**config.mk**
```make
export PLATFORM = asap7
export DESIGN_NAME = sd_init_seq
export DESIGN_NICKNAME = d
export VERILOG_FILES = /design/src/rtl/sd_init_seq.sv
export SDC_FILE = /design/constraint.sdc
export NUM_CORES = 1
export LEC_CHECK = 0
export ABC_AREA = 1
export BUFFER_PORTS_ARGS = -buffer_cell BUFx2_ASAP7_75t_R
export CAP_MARGIN = 20
export CORE_UTILIZATION = 50
export CORNER = TC
export CTS_CLUSTER_DIAMETER = 20
export DETAILED_ROUTE_END_ITERATION = 8
export HOLD_SLACK_MARGIN = 8.0
export PLACE_DENSITY_LB_ADDON = 0.15
export SYNTH_ARGS = -nofsm -noshare
export SYNTH_HDL_FRONTEND = slang
export SYNTH_SLANG_ARGS = --single-unit
```
**constraint.sdc**
```tcl
# times in ps, capacitances in fF
create_clock -name clk -period 280 [get_ports clk]
set_input_delay 56 -clock clk [delete_from_list [all_inputs] [get_ports clk]]
set_output_delay 56 -clock clk [all_outputs]
set_load 2 [all_outputs]
```
**src/rtl/sd_init_seq.sv**
```systemverilog
// SD card SPI-mode initialisation sequencer: dummy clocks, CMD0, optional CMD8, CMD1 or
// CMD55+ACMD41 polling, then DONE/ERROR. Define SD_CMD8_EN to include the CMD8 phase.
module sd_init_seq #(
   parameter int unsigned DUMMY_EDGES = 74,
   parameter int unsigned RETRY_MAX   = 255,
   parameter int unsigned TIMEOUT_CYC = 4096,
   parameter logic [7:0]  SLOW_DIV    = 8'hFF,
   parameter logic [7:0]  FAST_DIV    = 8'h00,
   parameter int unsigned ACMD41_MODE = 0
) (
   input  logic       clk,
   input  logic       rst,
   input  logic       restart,
   output logic [6:0] cmd,
   output logic       SDctrl_start,
   output logic       en_clk,
   output logic [7:0] div_clk,
   output logic       cs,
   input  logic       sclk_fall,
   input  logic       SDctrl_valid_status,
   input  logic [6:0] SDctrl_status,
   input  logic       SDctrl_available,
   output logic       done,
   output logic       error,
   output logic [6:0] last_status
);

   localparam int unsigned DW = $clog2(DUMMY_EDGES) + 1;
   localparam int unsigned RW = $clog2(RETRY_MAX) + 1;
   localparam int unsigned TW = $clog2(TIMEOUT_CYC) + 1;
   localparam logic [DW-1:0] DUMMY_LAST = DW'(DUMMY_EDGES);
   localparam logic [RW-1:0] RETRY_LAST = RW'(RETRY_MAX);
   localparam logic [TW-1:0] TMO_LAST   = TW'(TIMEOUT_CYC - 1);

   typedef enum logic [2:0] {
      StDummy,
      StCmd0,
`ifdef SD_CMD8_EN
      StCmd8,
`endif
      StCmd55,
      StInit,
      StDone,
      StError
   } state_e;

   typedef enum logic {PhIssue, PhResp} phase_e;

   state_e          state_q, state_d, next_cmd, init_first;
   phase_e          phase_q, phase_d;
   logic [DW-1:0]   dummy_cnt_q, dummy_cnt_d;
   logic [RW-1:0]   retry_cnt_q, retry_cnt_d;
   logic [TW-1:0]   tmo_cnt_q, tmo_cnt_d;
   logic [6:0]      last_status_q, last_status_d;
   logic            reissue, next_phase, goto_err;

   always_ff @(posedge clk) begin
      if (rst) begin
         state_q       <= StDummy;
         phase_q       <= PhIssue;
         dummy_cnt_q   <= '0;
         retry_cnt_q   <= '0;
         tmo_cnt_q     <= '0;
         last_status_q <= 7'h00;
      end else begin
         state_q       <= state_d;
         phase_q       <= phase_d;
         dummy_cnt_q   <= dummy_cnt_d;
         retry_cnt_q   <= retry_cnt_d;
         tmo_cnt_q     <= tmo_cnt_d;
         last_status_q <= last_status_d;
      end
   end

   always_comb begin
      state_d       = state_q;
      phase_d       = phase_q;
      dummy_cnt_d   = dummy_cnt_q;
      retry_cnt_d   = retry_cnt_q;
      tmo_cnt_d     = tmo_cnt_q;
      last_status_d = last_status_q;
      SDctrl_start  = 1'b0;
      reissue       = 1'b0;
      next_phase    = 1'b0;
      goto_err      = 1'b0;
      next_cmd      = state_q;
      init_first    = StInit;
      if (ACMD41_MODE != 0) init_first = StCmd55;

      case (state_q)
         StDummy: begin
            if (dummy_cnt_q == DUMMY_LAST) begin
               state_d     = StCmd0;
               phase_d     = PhIssue;
               dummy_cnt_d = '0;
               retry_cnt_d = '0;
            end else if (sclk_fall) begin
               dummy_cnt_d = dummy_cnt_q + 1'b1;
            end
         end
         StDone, StError: begin
            if (restart) begin
               state_d     = StDummy;
               phase_d     = PhIssue;
               dummy_cnt_d = '0;
               retry_cnt_d = '0;
               tmo_cnt_d   = '0;
            end
         end
         default: begin
            if (phase_q == PhIssue) begin
               tmo_cnt_d = '0;
               // Timeout window counts from the start-pulse cycle itself.
               if (SDctrl_available) begin
                  SDctrl_start = 1'b1;
                  phase_d      = PhResp;
                  tmo_cnt_d    = TW'(1);
               end
            end else if (SDctrl_valid_status) begin
               last_status_d = SDctrl_status;
               case (state_q)
                  StCmd0: begin
                     if (SDctrl_status == 7'h01) begin
                        next_phase = 1'b1;
`ifdef SD_CMD8_EN
                        next_cmd   = StCmd8;
`else
                        next_cmd   = init_first;
`endif
                     end else begin
                        reissue = 1'b1;
                     end
                  end
`ifdef SD_CMD8_EN
                  StCmd8: begin
                     if (SDctrl_status == 7'h01 || SDctrl_status == 7'h05) begin
                        next_phase = 1'b1;
                        next_cmd   = init_first;
                     end else begin
                        goto_err = 1'b1;
                     end
                  end
`endif
                  StCmd55: begin
                     if (SDctrl_status == 7'h00 || SDctrl_status == 7'h01) begin
                        state_d = StInit;
                        phase_d = PhIssue;
                     end else begin
                        goto_err = 1'b1;
                     end
                  end
                  default: begin
                     if (SDctrl_status == 7'h00) begin
                        state_d = StDone;
                        phase_d = PhIssue;
                     end else if (SDctrl_status == 7'h01) begin
                        reissue = 1'b1;
                     end else begin
                        goto_err = 1'b1;
                     end
                  end
               endcase
            end else if (tmo_cnt_q >= TMO_LAST) begin
               reissue = 1'b1;
            end else begin
               tmo_cnt_d = tmo_cnt_q + 1'b1;
            end
         end
      endcase

      if (next_phase) begin
         state_d     = next_cmd;
         phase_d     = PhIssue;
         retry_cnt_d = '0;
      end
      if (reissue) begin
         if (retry_cnt_q == RETRY_LAST) begin
            goto_err = 1'b1;
         end else begin
            retry_cnt_d = retry_cnt_q + 1'b1;
            phase_d     = PhIssue;
            // ACMD41 must always be preceded by a fresh CMD55.
            if (state_q == StInit && ACMD41_MODE != 0) state_d = StCmd55;
            else state_d = state_q;
         end
      end
      if (goto_err) begin
         state_d = StError;
         phase_d = PhIssue;
      end
   end

   always_comb begin
      cmd     = 7'h00;
      cs      = 1'b0;
      div_clk = SLOW_DIV;
      done    = 1'b0;
      error   = 1'b0;
      case (state_q)
         StDummy: cs = 1'b1;
`ifdef SD_CMD8_EN
         StCmd8:  cmd = 7'h08;
`endif
         StCmd55: cmd = 7'h37;
         StInit:  cmd = (ACMD41_MODE != 0) ? 7'h29 : 7'h01;
         StDone: begin
            done    = 1'b1;
            div_clk = FAST_DIV;
         end
         StError: begin
            error = 1'b1;
            cs    = 1'b1;
         end
         default: cmd = 7'h00;
      endcase
   end

   assign en_clk      = 1'b1;
   assign last_status = last_status_q;

endmodule

```
==> results.toml, run 1 <==
[die]
die_h_um = 10.8
floorplan.rows = 32
die_area_um2 = 116
design.portCount = 40
start_util_pct = 51.0
floorplan.die.width_um = 10.8
core-area_um2 = 75.6

[timing]
rsz0062_at_grt = "yes"
totalNegativeSetupSlack_ps = -514
fin_worst_setup_slack_ps = -21.2
min_period_over_period_pct = 108
fmax_ghz = 3.32
max_slew_margin_pct = 80.0
report.final.hold_viol_count = 0
post_layout_min_period_ps = 301
clock-skew-final_ps = 4.99
fin_hold_ws_ps = 26.3
drv_slew = 0
tightest_slew_ps = 63.9
setup_violations = 47

[power_and_ir_drop]
power_density_nw_per_um2 = 5670
pnr_total_power_w = 0.000295
leakage_nw = 65.2
vdd_ir_drop_max_mv = 2.38

[routing]
post_detailed_route_via_to_cell_ratio = 6.19
drc = 0
wirelength_m2_um = 318
drtPass1Iterations = 4
total_detailed_routing_wirelength_um = 783
dr.first_iter.drc_count = 40
m3RoutedLength_um = 388
detail_route_m4_wl_um = 53
dr_total_vias = 3078
wire_per_inst_um = 1.58
detail-route-antenna-nets = 0

[critical_path]
cp-end-kind = "flop"
critical-path-top-cell-by-count = "OAI21x1"
timing.critical_path.arrival_ps = 345
cp_cell_sequence = "BUFx6f -> AND3x4 -> NOR2x2 -> INVx2 -> OAI21x1 -> OAI21x1 -> BUFx3 -> OAI21x1 -> INVx2 -> AND3x1 -> AOI21x1"
timing_worst_setup_path_type = "flop to flop"
cp.buffers_inverters = 4
worst_r2r_end = "state_q[0]"
worstRegToRegCells = 11
crit_path_max_incr_delay_ps = 83
worst_path_dominant_cell_family = "flip-flops"
worstPathMaxFanout = 5
reg2reg_from = "state_q[2]"
cp.required_ps = 324
r2r_slack_ps = -21
cell_with_the_largest_stage_delay_on_the_worst_path = "DFFHQNx2"
worstSetupStartpointType = "flop"

[clock_tree]
clkTransAtPathRegs_ps = 39
clock_tree.buffer_depth = 2
cts_buffers = 5
cts_num_sinks = 41
clk_latency_ps = 55
cts_tree = "built"
clockRootBuffer = "BUFx2"
htreeDepth = 2

[global_route]
track_usage_pct = 8.60
grt_first_pass_wirelength_mm = 1.28
grt-ovfl-total = 0
grt_pass1_vias = 2961
grt_start_max_net_pins = 17

[logic_synthesis]
synth.avg_cell_area_um2 = 0.117
syn-cell-area_um2 = 38.5
async_reset_ff_share_pct = 0
synth_comb_area_leader = "simple AND/OR/NAND/NOR gates"
synth-warning-count = 1
dominantRegCellSynth = "DFFHQNx1"
synthCells = 330
synth_top_cell_by_area = "DFFHQNx1"
synth_xor_area_share_pct = 4.16
synthDistinctLibCells = 35
netlist.area_leader.share_pct = 31.0
synth.area.top_cells = "DFFHQNx1 (31%), NAND2x1 (7.0%), AOI21x1 (6.4%)"
yosys_register_bits = 41
ys_seq_area_share_pct = 31.0
synthAdderAreaFrac_pct = 0
synth_simple_gate_area_share_pct = 34.1
synthesized_area_fraction_occupied_by_ao_oa_aoi_and_oai_cells_pct = 21.2

[cells_and_area]
nets = 445
layout-drive-gt1-share_pct = 46.0
seq_area_um2 = 12.0
antenna_cells_inserted = 0
finish.cell_count_without_fillers = 497
layout_common_cells = "BUFx3 (63), DFFHQNx1 (39), INVx1 (33)"
syn2layout_area_growth_pct = 35.2
most_common_library_cell_in_the_layout_ignoring_fill_and_taps = "BUFx3"
fillers = 407
multi_input_area_um2 = 23.7

[placed_design]
dp.final_hpwl_um = 603
port_buffers = 36
dp.cells = 474
finalWeightedCongestion = 0.606

[worst_hold_path]
worst_hold_path_class = "input pin to flop"
timing.hold.worst_endpoint = "dummy_cnt_q[2]"
holdCritStartpoint = "restart"
hold_depth = 3

[flow_run]
drv.max_cap_violation_count = 0

[status]
status = "finished, violations left"
failed_checks = "negative setup slack"
[per-stage QoR]
stage / utilization, % / worst slack [ps] / cell area [um^2]
floorplan: - / -37.3 / 38.9
global placement: 62.9 / -9.31 / 47.5
detailed placement: 62.9 / -12.4 / 47.5
CTS: 67.6 / -21.8 / 51.1
global route: 68.9 / -30.3 / 52.1
finish: 68.9 / -21.2 / 52.1
[worst max-delay path by stage]
stage                     from          to  slack (ps)  cells past startpoint
CTS                 state_q[2]  state_q[0]         -22                     11
global route        state_q[1]  state_q[0]         -30                     12
global placement    state_q[1]  state_q[0]          -9                     11
finish              state_q[2]  state_q[0]         -21                     11
floorplan           state_q[1]     phase_q         -37                     13
detailed placement  state_q[1]  state_q[2]         -12                     11
[flip-flops by register name, summed over array words and instances (netlist names)]
name / cells
dummy_cnt_q: 8
last_status: 7
phase_q: 1
retry_cnt_q: 9
state_q: 3
tmo_cnt_q: 13
[worst min-delay path: stages]
cell and delay, ps:
BUFx2 18, AOI21x1 10, AND3x1 17
[layout make-up]
cell class	count	area share (%)
Inverter	45	4.51
Tie cell	3	0.252
Multi-Input combinational cell	224	45.6
Sequential cell	41	23.0
Tap cell	64	3.58
Clock buffer	8	1.54
Timing Repair Buffer	112	21.5
[synthesized netlist by cell type, drive strengths merged, types with 4 or more instances]
master and instances:
NOR2 30, NAND2 32, AND2 11, NOR3 4, OA211 8, XOR2 7
OA21 10, AND3 27, BUF 18, DFFHQN 41, OR3 22, INV 45
OR2 4, AOI21 21, OAI21 14, AO21 19
[metal layers]
layer	global-route usage (%)	part of all wire (%)	vias to the layer above
M1	-	-	1279
M2	19.3	41	1643
M3	17.9	50	129
M4	2.14	6.8	27
M5	2.26	2.8	0
M6	0	0	0
M7	0	0	-
[report_power, final]
group,total (W),switching (W),internal (W)
Clock,0.000104,0.0000584,0.0000460
Combinational,0.0000180,0.0000111,0.00000681
Sequential,0.000173,0.000000561,0.000172
[cell families (layout without fill, tap and decap cells)]
family	after synthesis	count (layout)
other	2	3
xor gates and xnor gates	10	10
DFF	41	41
and+or+nand+nor	139	139
AOI/OAI and AO/OA	75	75
buffers and inverters	63	165
[timing repair]
| action | in CTS | in global routing |
|---|---|---|
| hold buffers | 0 | 0 |
| gates resized for setup | 56 | 20 |
| pin swaps | 15 | 8 |
| setup buffers | 11 | 4 |
| hold endpoints to repair | 0 | 0 |
| setup endpoints to repair | 43 | 50 |
Power figures use the tool's default switching activity.
==> run 2, diff against run 1 <==
Settings changed: ABC_AREA 1 to unset.
==> results.toml, run 2 <==
[power_and_ir_drop]
switching_power_w = 0.000103
power_density_nw_per_um2 = 7010
clock_power_share_pct = 25.2
vdd_ir_drop_max_mv = 2.49
internal-power_w = 0.000246
switching_part_of_the_total_power_pct = 29.5
sequentialPowerShare_pct = 51.5
leakage_nw = 64.2
combinational_group_share_of_total_power_pct = 23.3

[timing]
max_slew_margin_pct = 86.4
min_period_over_period_pct = 111
rsz0062_at_grt = "yes"
post_layout_min_period_ps = 311
setup_violations = 37
fin_worst_setup_slack_ps = -30.5
fin_hold_ws_ps = 24.1
clock-skew-final_ps = 5.73
totalNegativeSetupSlack_ps = -596
drv_slew = 0
report.final.hold_viol_count = 0
fmax_ghz = 3.22
tightest_slew_ps = 43.4

[routing]
dr.first_iter.drc_count = 59
drtPass1Iterations = 4
drc = 0
wire_per_inst_um = 1.56
detail-route-antenna-nets = 0
total_detailed_routing_wirelength_um = 733
post_detailed_route_via_to_cell_ratio = 6.12
dr_total_vias = 2870

[logic_synthesis]
synthCells = 288
synth_top_cell_by_area = "DFFHQNx1"
synth_common_cells = "DFFHQNx1 (41), INVx1 (34), AND2x2 (21)"
synth.area.top_cells = "DFFHQNx1 (34%), AND2x2 (5.3%), AND3x1 (4.8%)"
netlist.area_leader.share_pct = 34.3
yosys_register_bits = 41
synth-warning-count = 1
dominantRegCellSynth = "DFFHQNx1"
async_reset_ff_share_pct = 0
syn-cell-area_um2 = 34.8
synthDistinctLibCells = 34
synth.most_common_cell = "DFFHQNx1"
ys_seq_area_share_pct = 34.3
synth.avg_cell_area_um2 = 0.121

[critical_path]
timing.critical_path.arrival_ps = 353
crit_path_max_incr_delay_ps = 66
worstPathMaxFanout = 8
cp_cell_sequence = "OR4x1 -> OR3x1 -> AO221x1 -> AO31x2 -> OA211x2 -> AO221x1 -> AOI211x1"
cp.required_ps = 322
critical-path-top-cell-by-count = "AO221x1"
cp-end-kind = "flop"
timing_worst_setup_path_type = "flop to flop"
worstSetupStartpointType = "flop"
cell_with_the_largest_stage_delay_on_the_worst_path = "DFFHQNx1"

[clock_tree]
cts_buffers = 5
clock_tree.buffer_depth = 2
cts_tree = "built"
clk_latency_ps = 57
clkTransAtPathRegs_ps = 43
htreeDepth = 2
clockRootBuffer = "BUFx2"
cts_num_sinks = 41

[cells_and_area]
registers.top_by_ff_count = "tmo_cnt_q"
fin_area_um2 = 49.8
largest_register_ffs = 13
most_common_library_cell_in_the_layout_ignoring_fill_and_taps = "BUFx3"
nets = 421
antenna_cells_inserted = 0
largestRegisters = "tmo_cnt_q (13), retry_cnt_q (9), dummy_cnt_q (8)"
layout_common_cells = "BUFx3 (86), DFFHQNx1 (41), INVx1 (30)"
layout-drive-gt1-share_pct = 54.3
final_core_util_pct = 73.9
syn2layout_area_growth_pct = 43.0

[die]
start_util_pct = 51.7
floorplan.rows = 30
design.portCount = 40
floorplan.die.width_um = 10.3
core-area_um2 = 67.4
die_h_um = 10.3
die_area_um2 = 107

[global_route]
grt_first_pass_wirelength_mm = 1.21
grt-ovfl-total = 0
grt_start_max_net_pins = 17
track_usage_pct = 8.44
grt_pass1_vias = 2747

[placed_design]
dp.final_hpwl_um = 519
port_buffers = 36
finalWeightedCongestion = 0.565
placed_cell_area_um2 = 44.5

[worst_hold_path]
worst_hold_path_class = "input pin to flop"

[status]
status = "finished, violations left"
failed_checks = "negative setup slack"

[flow_run]
drv.max_cap_violation_count = 0
run 2: cell types whose count changed in the layout (fill, tap and decap cells not counted), sizes merged, moves of 7 or more:
| cell | before | now |
|---|---|---|
| AND2 | 11 | 22 |
| AND3 | 27 | 19 |
| AO21 | 19 | 11 |
| AO32 | 0 | 7 |
| AOI21 | 21 | 8 |
| BUF | 120 | 137 |
| INV | 45 | 37 |
| NAND2 | 32 | 19 |
| NOR2 | 30 | 12 |
| OR2 | 4 | 11 |
| OR4 | 3 | 10 |
run 2: path summary, 6_finish.rpt:
check	start	end	slack, ps	cells after the start
worst max-delay path	tmo_cnt_q[2]	state_q[0]	-31	7
worst min register to register	tmo_cnt_q[12]	tmo_cnt_q[12]	64	2
worst max register to register	tmo_cnt_q[2]	state_q[0]	-31	7
worst min-delay path	SDctrl_status[1]	last_status[1]	24	2
run 2: logic make-up (layout without fill, tap and decap cells):
| family | count (synthesis) | count (layout) | share of synthesized area (%) |
|---|---|---|---|
| AOI/OAI and AO/OA | 63 | 63 | 21.0 |
| xor gates and xnor gates | 9 | 9 | 4.15 |
| buffers and inverters | 54 | 174 | 8.50 |
| DFF | 41 | 41 | 34.3 |
| other | 2 | 3 | 0.251 |
| and+or+nand+nor | 119 | 119 | 31.7 |
run 2: metal layers:
metal | global-route usage, % | share of wire (%) | vias to the layer above | routed length, um
M4 | 2.27 | 7.1 | 32 | 52
M1 | - | - | 1215 | -
M3 | 17.4 | 50 | 130 | 368
M2 | 18.8 | 39 | 1493 | 289
M6 | 0 | 0 | 0 | 0
M7 | 0 | 0 | - | 0
M5 | 2.44 | 3.0 | 0 | 22
run 2: area by class of cell:
cell class	instances	area, um^2
fill	351	17.6
sequential	41	12.0
multi-input combinational	191	20.9
tap	60	1.75
tie	3	0.131
clock inverter	3	0.262
clock buffer	5	0.365
inverter	34	1.68
timing repair buffer	132	12.7
run 2: repair_timing:
item                                   CTS  global route
pin swaps                               25            14
setup buffers                           16            11
endpoints found under the hold margin    0             0
hold buffers                             0             0
setup endpoints to repair               41            44
resized for setup                       62             9
run 2: stage by stage:
step	std cells	total power, W	setup WS (ps)
final	469	0.000349	-30.5
after global routing	469	0.000360	-39.3
after CTS	459	0.000347	-30.0
after detailed placement	435	0.000254	-58.0
after global placement	435	0.000253	-55.8
after floorplan	289	0.000228	-37.5
run 2: power groups by stage:
stage | sequential [W] | combinational [W] | clock (W)
3_3_place_gp | 0.000188 | 0.0000654 | 0
2_1_floorplan | 0.000190 | 0.0000380 | 0
5_1_grt | 0.000180 | 0.0000846 | 0.0000950
6_report | 0.000180 | 0.0000812 | 0.0000880
4_1_cts | 0.000180 | 0.0000779 | 0.0000896
3_5_place_dp | 0.000188 | 0.0000657 | 0
run 2: worst max-delay path, delay by kind of cell, from the launching register on:
family	cells	cell delay (ps)
AND/OR/NAND/NOR	2	77
AO/OA/AOI/OAI	5	151
flip-flops	1	66
==> run 3, diff against run 2 <==
Settings changed: SKIP_CTS_REPAIR_TIMING set to 1.
==> results.toml, run 3 (same netlist as run 2, synthesis figures left out) <==
[clock_tree]
htreeDepth = 2
cts_buffers = 5
clk_latency_ps = 57
clock_tree.buffer_depth = 2
clockRootBuffer = "BUFx2"
clkTransAtPathRegs_ps = 43
cts_num_sinks = 41
cts_tree = "built"

[cells_and_area]
registers.top_by_ff_count = "tmo_cnt_q"
layout_common_cells = "BUFx3 (88), DFFHQNx1 (41), INVx1 (28)"
largestRegisters = "tmo_cnt_q (13), retry_cnt_q (9), dummy_cnt_q (8)"
layout-drive-gt1-share_pct = 54.2
antenna_cells_inserted = 0
largest_register_ffs = 13
syn2layout_area_growth_pct = 40.7
nets = 416
most_common_library_cell_in_the_layout_ignoring_fill_and_taps = "BUFx3"
final_core_util_pct = 72.7

[timing]
fin_worst_setup_slack_ps = -37.1
post_layout_min_period_ps = 317
min_period_over_period_pct = 113
drv_slew = 0
rsz0062_at_grt = "yes"
tightest_slew_ps = 43.4
setup_violations = 41
fmax_ghz = 3.15
totalNegativeSetupSlack_ps = -688
report.final.hold_viol_count = 0
max_slew_margin_pct = 86.4
clock-skew-final_ps = 5.83

[routing]
drtPass1Iterations = 4
wire_per_inst_um = 1.54
dr_total_vias = 2861
post_detailed_route_via_to_cell_ratio = 6.17
detail-route-antenna-nets = 0
total_detailed_routing_wirelength_um = 715
dr.first_iter.drc_count = 72
drc = 0

[critical_path]
r2r_slack_ps = -37
timing_worst_setup_path_type = "flop to flop"
cell_with_the_largest_stage_delay_on_the_worst_path = "DFFHQNx1"
timing.critical_path.arrival_ps = 362
number_of_logic_stages_on_the_critical_path_including_buffering = 9
worst_r2r_end = "dummy_cnt_q[7]"
cp.required_ps = 325
worstRegToRegCells = 9
cp_cell_sequence = "BUFx3 -> AND2x4 -> BUFx6f -> NAND2x2 -> NOR2x1 -> AO221x2 -> OR4x1 -> XOR2x2 -> AND2x2"
setup.worst_path.start = "state_q[2]"
cp-end-kind = "flop"
worst_path_dominant_cell_family = "simple AND/OR/NAND/NOR gates"
endpoint = "dummy_cnt_q[7]"
crit_path_max_incr_delay_ps = 71
worstSetupStartpointType = "flop"
worstPathMaxFanout = 5
cp.buffers_inverters = 2
reg2reg_from = "state_q[2]"

[power_and_ir_drop]
vdd_ir_drop_max_mv = 2.47
power_density_nw_per_um2 = 7140
leakage_nw = 61.7

[die]
die_area_um2 = 107
start_util_pct = 51.7
design.portCount = 40
floorplan.die.width_um = 10.3
die_h_um = 10.3
floorplan.rows = 30
core-area_um2 = 67.4

[global_route]
grt_pass1_vias = 2612
grt_first_pass_wirelength_mm = 1.13
grt-ovfl-total = 0
track_usage_pct = 7.89
grt_start_max_net_pins = 17

[placed_design]
finalWeightedCongestion = 0.565
pre_cts_ws_ps = -58.0
dp.final_hpwl_um = 519
port_buffers = 36

[status]
status = "finished, violations left"
failed_checks = "negative setup slack"

[worst_hold_path]
hold_depth = 2
worst_hold_path_class = "input pin to flop"

[flow_run]
drv.max_cap_violation_count = 0
==> run 3: layout make-up <==
| class | instances | area (um^2) |
|---|---|---|
| clock inverter | 3 | 0.262 |
| sequential | 41 | 12.0 |
| timing repair buffer | 127 | 11.9 |
| clock buffer | 5 | 0.365 |
| inverter | 34 | 1.69 |
| multi-input combinational | 191 | 21.0 |
| tie | 3 | 0.131 |
| fill | 359 | 18.4 |
| tap | 60 | 1.75 |
==> run 3: routing by layer <==
layer | GRT usage (%) | wire [um] | vias up
M7 | 0 | 0 | -
M6 | 0 | 0 | 0
M5 | 2.24 | 18 | 0
M4 | 2.31 | 45 | 29
M3 | 15.8 | 367 | 134
M2 | 17.9 | 283 | 1493
M1 | - | - | 1205
==> run 3: power by group <==
part           switching, W  total [W]  leakage, nW  internal, W
clock             0.0000638  0.0000877        0.648    0.0000239
combinational     0.0000368  0.0000823         52.1    0.0000454
sequential       0.00000237   0.000180         8.98     0.000178
total              0.000103   0.000350         61.7     0.000247
==> run 3: how the worst min path moves through the flow <==
stage                startpoint        endpoint
6_report       SDctrl_status[1]  last_status[1]
5_1_grt        SDctrl_status[1]  last_status[1]
4_1_cts        SDctrl_status[1]  last_status[1]
3_5_place_dp      tmo_cnt_q[11]   tmo_cnt_q[11]
3_3_place_gp      tmo_cnt_q[11]   tmo_cnt_q[11]
2_1_floorplan     tmo_cnt_q[11]   tmo_cnt_q[11]
==> run 3: metrics by stage <==
step                      area (um^2)  std cells  power, W  hold WS [ps]
after floorplan                  35.3        289  0.000228          51.8
after CTS                        45.1        443  0.000335          24.1
after detailed placement         44.5        435  0.000254          53.7
final                            49.0        464  0.000350          25.2
after global placement           44.5        435  0.000253          53.1
after global routing             49.0        464  0.000360          21.4
